--- src/rtl/pc_fetch_gen.sv ---
// pc_fetch_gen: program counter / fetch request generator with redirect, stall and handshake counting.
// Define PC_MISALIGN_TRAP_EN to trap misaligned redirect targets instead of forcing them word-aligned.
module pc_fetch_gen #(
  parameter logic [31:0] RESET_VECTOR = 32'h0000_0000
) (
  input  logic        clk,
  input  logic        rst,
  output logic [31:0] pc_out,
  input  logic [31:0] pc_plus4_in,
  output logic        fetch_valid,
  input  logic        fetch_ready,
  input  logic        stall,
  input  logic        redirect_valid,
  input  logic [31:0] redirect_target,
  output logic [31:0] fetch_count,
  output logic        misalign_err,
  input  logic        err_clear
);
`ifdef PC_MISALIGN_TRAP_EN
  typedef enum logic [1:0] {IDLE, RUN, HOLD, TRAP} state_t;
`else
  typedef enum logic [1:0] {IDLE, RUN, HOLD} state_t;
`endif
  state_t state, state_n;
  logic [31:0] pc_n;
  logic [31:0] tgt;
  logic hs;
  logic err_n;
  assign hs = fetch_valid & fetch_ready;
  assign tgt = {redirect_target[31:2], 2'b00};
`ifdef PC_MISALIGN_TRAP_EN
  logic bad;
  assign bad = |redirect_target[1:0];
`else
  logic unused;
  assign unused = &{1'b0, err_clear, redirect_target[1:0]};
`endif
  always_comb begin
    state_n = state;
    pc_n = pc_out;
    err_n = misalign_err;
    case (state)
      IDLE: state_n = RUN;
      RUN, HOLD: begin
        if (redirect_valid) begin
`ifdef PC_MISALIGN_TRAP_EN
          if (bad) begin
            state_n = TRAP;
            err_n = 1'b1;
          end else
`endif
          begin
            pc_n = tgt;
            state_n = stall ? HOLD : RUN;
          end
        end else if (stall) state_n = HOLD;
        else if (state == HOLD) state_n = RUN;
        else if (hs) pc_n = pc_plus4_in;
      end
`ifdef PC_MISALIGN_TRAP_EN
      TRAP: begin
        state_n = err_clear ? RUN : TRAP;
        err_n = ~err_clear;
      end
`endif
      default: state_n = IDLE;
    endcase
  end
  // fetch_valid is the registered image of "next state is RUN"
  always_ff @(posedge clk) begin
    if (rst) begin
      state <= IDLE;
      pc_out <= RESET_VECTOR;
      fetch_valid <= 1'b0;
      fetch_count <= 32'd0;
    end else begin
      state <= state_n;
      pc_out <= pc_n;
      fetch_valid <= state_n == RUN;
      fetch_count <= fetch_count + {31'd0, hs};
    end
  end
`ifdef PC_MISALIGN_TRAP_EN
  always_ff @(posedge clk) misalign_err <= rst ? 1'b0 : err_n;
`else
  assign misalign_err = 1'b0;
`endif
endmodule
--- config.mk ---
export PLATFORM = asap7
export DESIGN_NAME = pc_fetch_gen
export DESIGN_NICKNAME = d
export VERILOG_FILES = /design/src/rtl/pc_fetch_gen.sv
export SDC_FILE = /design/constraint.sdc
export NUM_CORES = 1
export LEC_CHECK = 0
export BUFFER_PORTS_ARGS = -buffer_cell BUFx2_ASAP7_75t_R
export CORE_MARGIN = 1.2
export CORE_UTILIZATION = 30
export CORNER = BC
export DETAILED_ROUTE_END_ITERATION = 8
export PLACE_DENSITY = 0.59
export RECOVER_POWER = 50
export SLEW_MARGIN = 5
export SYNTH_ARGS = -nofsm -noshare
export SYNTH_HDL_FRONTEND = slang
export SYNTH_SLANG_ARGS = --single-unit
--- constraint.sdc ---
# times in ps, capacitances in fF
create_clock -name clk -period 580 [get_ports clk]
set_input_delay 116 -clock clk [delete_from_list [all_inputs] [get_ports clk]]
set_output_delay 116 -clock clk [all_outputs]
set_load 3 [all_outputs]
==> results.txt, run 1 <==
Walking the worst path, the cells encountered are BUFx2 > AO21x1 > AOI22x1 > BUFx3 > OA211x2. The tools report the clock latency on the worst-skew pair as 46 ps. Summed over all nets, the half-perimeter wirelength after detailed placement is 861 um.

The cell with the most instances after synthesis is INVx1_ASAP7_75t_R. The count of unique library cells instantiated by Yosys is 26. The highest fanout seen on the critical path is 62, and the number of gates resized after CTS is 0.

The synthesized design devotes to its leading area cell type 38.1% of total area. The repair_antennas step left the layout with diodes totalling 0. After detailed routing, the number of remaining DRC violations is 0. Port buffer count: 131. DFFHQNx1_ASAP7_75t_R takes more of the synthesized area than any other cell. The count of synthesis-stage warnings from yosys was 1.

The logs give 3.05 ps for the setup clock skew after layout and 0 for the final count of pins violating max slew. Setup repair after global routing left no endpoint under its margin. Element type at the critical path end: a flip-flop. For this run, the register share of the synthesized area comes to 38.1%.

The finished layout holds 637 standard cells, fillers aside. The worst setup path is launched from an input pin. The via count of the first global-routing pass came out at 3901.

In the detailed route, the total length drawn on M4 is 192 um. In this run the critical register-to-register path is launched from state[0]$_SDFF_PP0_. The worst hold path begins at fetch_count[6]$_SDFF_PP0_. Summed over all layers, the global routing overflow is 0.

The largest single stage delay on the critical path is 46 ps. The actual transition at the worst max-transition pin is 175 ps, and the M3 wire length is 469 um. The routed via count divided by cell count is 6.05, and the number of endpoints failing setup at the final stage is 0. In this run the power density over the cells is 6290 nW/um2. The clock root buffer was BUFx4_ASAP7_75t_R. After synthesis, the share of flip-flops with an asynchronous set or reset is 0%. The layout overhead on the synthesized area came out at 23.9%. The slowest library cell on the worst path was BUFx3_ASAP7_75t_R.

The logs give 1.81 mm for the first-pass GRT wire length and 50.6 um2 for the summed instance area of the synthesized netlist. The horizontal die dimension is 15.4 um. Counting every sink on the clock net gives 66. The total instance count after detailed placement came out at 621. The flow ran to the end, and the final reports show no timing, DRC or antenna violations. Across the run, the number of max-cap violations was 0.

For the register-to-register path setup slack, the log shows 345 ps. After detailed routing, the average wire length per cell comes to 1.79 um. The hold slack was 50.2 ps.

The first routing iteration left 77 violations. The maximum vdd drop was 1190 uV. The final-report hold violation count was 0.

The kind of cell with the highest combined delay along the critical path is buffers and inverters. Total power: 394 uW. The congestion estimate from routability-driven global placement came to 0.550. Sorting the synthesized cells by how often they occur yields INVx1_ASAP7_75t_R (69), DFFHQNx1_ASAP7_75t_R (66), AND2x2_ASAP7_75t_R (53), NAND2x1_ASAP7_75t_R (33), AO21x1_ASAP7_75t_R (32). The M2 routed wirelength after detailed routing is 418 um. The worst register-to-register path ends at pc_out[3]$_SDFFE_PP0P_. Entering global routing, the biggest net connects 66 pins.

For the aggregate negative setup slack, the log shows 0 ps. Timing would allow up to 3.49 GHz. In this run, CTS created clock tree buffers numbering 9. The number of synthesized register bits is 66, and the maximum clock path buffer count is 2. The core region is 164 um2. The maximum level of the CTS H-tree is 3, and the number of iterations in the first detailed-routing pass is 3. The worst hold path terminates at fetch_count[6]$_SDFF_PP0_.

The floorplan step set the die height to 15.4 um. Pin placement for this block handled 136 I/O pins. The class of the worst hold path is reg -> reg.

TritonCTS built the clock tree. The setup path with the least slack is of type in -> reg. Data on the critical path arrives at its endpoint at 323 ps. Once the floorplan was initialized, standard cells occupied 30.9% of the core. The static power due to leakage is 0.0394 uW, and the number of nets with antenna violations after detailed routing is 0. Dividing the synthesized area by the synthesized cell count gives 0.120 um2. The layout cell share with drive strength beyond 1 works out to 48.1%. The run gives 421 as the count of mapped cells out of synthesis. Detailed routing inserted a total of 3854 vias.

The minimum clock period came out at 287 ps. By area the synthesized netlist is led by DFFHQNx1_ASAP7_75t_R (38%), AND2x2_ASAP7_75t_R (9.2%), OA211x2_ASAP7_75t_R (7.2%). The run gives 1.14 mm as the post-detailed-routing wire length.

For the worst setup path, the data required time is 616 ps. The worst register-to-register path has a depth of 6. Headroom to the max-slew limit came out at 45.2%. In this run the core area contains 47 standard-cell rows. In this run the post-CTS setup repair buffer count came out at 0.

After the last flow step, the layout net total stands at 608. Global routing used 6.06% of the available tracks across all layers. After layout, the worst path uses 49.4% of the clock period. The most used flip-flop cell after synthesis is DFFHQNx1_ASAP7_75t_R. The net count after synthesis was 491; the clock transition at the registers of the reported paths was 17 ps. In this run, post-CTS hold repair placed 0 buffers. The die footprint came out at 237 um2. The count of buffer and inverter cells on the critical path was 2; the depth of the worst hold-timing path was 2.
[cell type report]
class / instances / area [um2]
tie cells: 1 / 0.0437
flip-flops and latches: 66 / 19.2
multi-input cells: 258 / 26.1
well taps: 94 / 2.74
fillers: 839 / 101
clock buffers: 15 / 1.68
clock inverters: 1 / 0.0729
inverters: 69 / 3.02
repair buffers: 133 / 9.71
[routing by layer]
layer / global-route usage [%] / part of all wire [%]
M2: 11.9 / 37
M3: 10.5 / 41
M4: 5.04 / 17
M5: 2.65 / 5.2
M6: 0 / 0
M7: 0 / 0
[placed cells by master, fill, tap and decap left out, drive strengths merged, types with 7 or more instances in the layout]
cell and instances:
BUF 148, INV 70, DFFHQN 66, AND2 54, NAND2 33, AO21 32, OA211 31, OR4 22
OR3 21, XNOR2 20, AND3 13, OR5 9, OAI21 9, OR2 7
[worst reg2reg max path: stages, from the launching register on]
cell,delay [ps]
DFFHQNx1_ASAP7_75t_R,45
INVx1_ASAP7_75t_R,19
AND2x2_ASAP7_75t_R,22
AOI22x1_ASAP7_75t_R,10
BUFx3_ASAP7_75t_R,39
NAND2x1_ASAP7_75t_R,67
OA211x2_ASAP7_75t_R,23
[power breakdown]
group / switching (uW) / internal [uW]
sequential: 6.11 / 183
clock: 62.0 / 69.6
combinational: 34.0 / 38.9
total: 102 / 292
[worst max-delay path by stage]
stage | slack, ps | endpoint | from | depth (start not counted)
floorplan | 323 | fetch_count[19]$_SDFF_PP0_ | fetch_ready | 6
global route | 294 | pc_out[9]$_SDFFE_PP0P_ | redirect_valid | 5
global placement | 258 | pc_out[0]$_SDFFE_PP0P_ | redirect_valid | 6
detailed placement | 255 | pc_out[1]$_SDFFE_PP0P_ | redirect_valid | 6
CTS | 308 | pc_out[0]$_SDFFE_PP0P_ | redirect_valid | 6
finish | 293 | pc_out[3]$_SDFFE_PP0P_ | redirect_valid | 5
[kinds of logic (layout without fill, tap and decap cells)]
kind of cell / after synthesis / in the layout / synth area share, %
XOR/XNOR: 20 / 20 / 6.52
buffers and inverters: 96 / 218 / 10.1
adder cells (fa/ha/maj): 1 / 1 / 0.260
other: 1 / 1 / 0.0865
flip-flops: 66 / 66 / 38.1
AND/OR/NAND/NOR: 161 / 161 / 29.2
AO/OA/AOI/OAI: 76 / 76 / 15.7
[sequential cells by signal, summed over array words and instances, names as in the netlist]
name and flops:
pc_out 32, fetch_count 32, state 2
[stage by stage]
stage	instance area (um2)	utilization (%)	setup WS (ps)
after global routing	62.7	38.3	294
after global placement	60.9	37.2	258
final	62.7	38.3	293
after detailed placement	60.9	37.2	255
after floorplan	50.6	-	323
after CTS	62.7	38.3	308
(Power assumes the default switching activity.)
==> run 2, diff against run 1 <==
==> constraint.sdc (replaced) <==
# times in ps, capacitances in fF
create_clock -name clk -period 290 [get_ports clk]
set_input_delay 58 -clock clk [delete_from_list [all_inputs] [get_ports clk]]
set_output_delay 58 -clock clk [all_outputs]
set_load 3 [all_outputs]
==> run 2 against run 1 <==
Cell count grew 0.47%. Wire length grew 1.5%. Critical endpoint is now fetch_count[27]$_SDFF_PP0_. First-iteration DRC count grew 40%.
==> results.txt, run 2 (synthesis results as in run 1) <==
The tools report the final-report hold violation count as 0. Placed wire-length estimate: 890 um. Summed over all layers, the routed wires come to 1.16 mm. The floorplan step defined a core boundary enclosing 164 um2. In this run the vertical extent of the chip is 15.4 um. The number of diodes is 0. Setup repair after global routing left no endpoint under its margin. The final standard cell utilization of the core is 38.7%. The post-cts hold buffer count came out at 0. The global routing usage on M2 is 12.7%.

The flow ran to the end, and the final reports show no timing, DRC or antenna violations. The tree is rooted in a BUFx4_ASAP7_75t_R. The initialized floorplan defines 47 standard-cell rows. For the number of gates resized after CTS, the log shows 0.

For this block, wires on M2 add up to 442 um. Buffers inserted during clock tree synthesis total 9. The clock latency on the worst-skew pair was 46 ps.

The run gives 26.1 um2 as the multi-input gate area in the final layout. The M4 global-route usage is 4.70%, and the global routing usage summed across all routing layers is 6.21%. The number of setup buffers added after CTS is 0. For the final routed database, the setup TNS stands at 0 ps. In this run the tightest slew margin relative to its limit is 44.5%. STA classifies the critical path startpoint as a flip-flop. The power density over cell area was 13000 nW/um2; the horizontal die dimension was 15.4 um. After detailed routing, the number of remaining DRC violations is 0.

In this run the deepest clock path goes through 2 buffers. Static timing analysis puts the maximum clock frequency at 4.67 GHz. The filler cells instantiated in the layout total 832.

The largest registers in the layout are fetch_count (32), pc_out (32), state (2). The worst setup path is captured at a flip-flop. Entering global routing, the biggest net connects 66 pins. The via count of the first global-routing pass was 3977; the sequential cell area was 19.2 um2. The first detailed-routing pass took 3 iterations.

The number of clock sinks was 66; the share of the clock period used by the worst path after layout was 73.9%. Clock-pin slew was measured on the worst setup and hold paths at 16 ps. The final count of pins violating max slew was 0. For the via total after detailed routing, the log shows 3914.

After detailed routing, the M3 layer carries 482 um of wire. The final estimated routing congestion in global placement is 0.549, and the static power due to leakage is 0.0402 uW. Global routing used 10.8% of the available M3 tracks.

The final global-route overflow total was 0; the wire length on M4 was 174 um. In the layout the commonest cells are BUFx2_ASAP7_75t_R (136), INVx1_ASAP7_75t_R (69), DFFHQNx1_ASAP7_75t_R (66). The most congested layer reported by global routing was M2.

The number of nets with antenna violations after detailed routing is 0. After detailed routing, the average wire length per cell comes to 1.80 um. 136 I/O pins were placed.

The most common library cell in the layout ignoring fill and taps was BUFx2_ASAP7_75t_R. In the routed layout, each cell is associated on average with a via count of 6.12. The net count of the finished layout is 612. The layout overhead on the synthesized area came out at 25.3%. In this run the number of H-tree levels came out at 3. The minimum clock period works out to 214 ps. Of all nets on the critical path, the largest fanout is 8. Total power for the finished layout comes to 826 uW.

The first routing iteration left 108 violations. The critical path class is reg -> reg. Cells with a size suffix above 1 make up 48.4% of the layout. Across the VDD grid, the largest voltage drop is 3180 uV.

The port buffer count works out to 131. The first global-routing pass estimated 1.86 mm of wire. The setup clock skew after layout came out at 2.92 ps. The most numerous cell type found on the critical path is OR5x1_ASAP7_75t_R. The delay of the slowest cell on the worst path is 56 ps. In this run the worst hold path is classified as in -> reg.

Across the run, the number of max-cap violations was 0. The largest individual stage delay along the critical path comes from the cell DFFHQNx1_ASAP7_75t_R. The actual transition at the worst max-transition pin was 178 ps; the arrival time at the worst endpoint was 252 ps.

The die covers 237 um2. The critical path goes through OR5x1 > OR5x1 > OR5x1 > XNOR2x1 > AND2x4. TritonCTS built the clock tree.

The effective utilization at floorplan was 30.9%; the number of endpoints failing setup at the final stage was 0. Required time reported for the critical path endpoint: 328 ps.
run 2: path summary, 6_finish.rpt:
kind | to | slack, ps | startpoint | cells after the start
max | fetch_count[27]$_SDFF_PP0_ | 76 | fetch_count[9]$_SDFF_PP0_ | 5
min | fetch_count[20]$_SDFF_PP0_ | 29 | rst | 3
max reg2reg | fetch_count[27]$_SDFF_PP0_ | 76 | fetch_count[9]$_SDFF_PP0_ | 5
min reg2reg | fetch_count[6]$_SDFF_PP0_ | 51 | fetch_count[6]$_SDFF_PP0_ | 2
run 2: worst max-delay path: cells and delay by family (launching register included):
kind,cells,cell delay (ps)
and+or+nand+nor,4,137
DFF,1,56
xor gates and xnor gates,1,12
run 2: layout make-up:
class                   count  share of cell area, %
clock buffers              15                   3.22
well taps                  94                   4.33
inverters                  69                   4.77
flip-flops and latches     66                   30.4
tie cells                   1                 0.0691
repair buffers            137                   16.0
multi-input cells         258                   41.3
run 2: where the power goes:
group / internal (uW) / total, uW / switching (uW)
Combinational: 76.4 / 145 / 68.6
Clock: 179 / 302 / 123
Sequential: 366 / 379 / 12.3
run 2: through the flow:
| step | hold WS, ps | setup slack, ps | std cells | instance area, um2 |
|---|---|---|---|---|
| 6_report | 28.6 | 75.8 | 640 | 63.3 |
| 3_5_place_dp | 50.5 | 59.6 | 625 | 61.4 |
| 4_1_cts | 26.9 | 76.9 | 640 | 63.4 |
| 5_1_grt | 26.2 | 70.5 | 640 | 63.3 |
| 2_1_floorplan | 48.0 | 90.4 | 421 | 50.6 |
| 3_3_place_gp | 49.7 | 60.4 | 625 | 61.4 |
run 2: routing by layer:
layer  vias up  part of all wire (%)
M3         235                    42
M1        1614                     -
M5           0                   4.8
M6           0                     0
M2        1998                    38
M7           -                     0
M4          67                    15
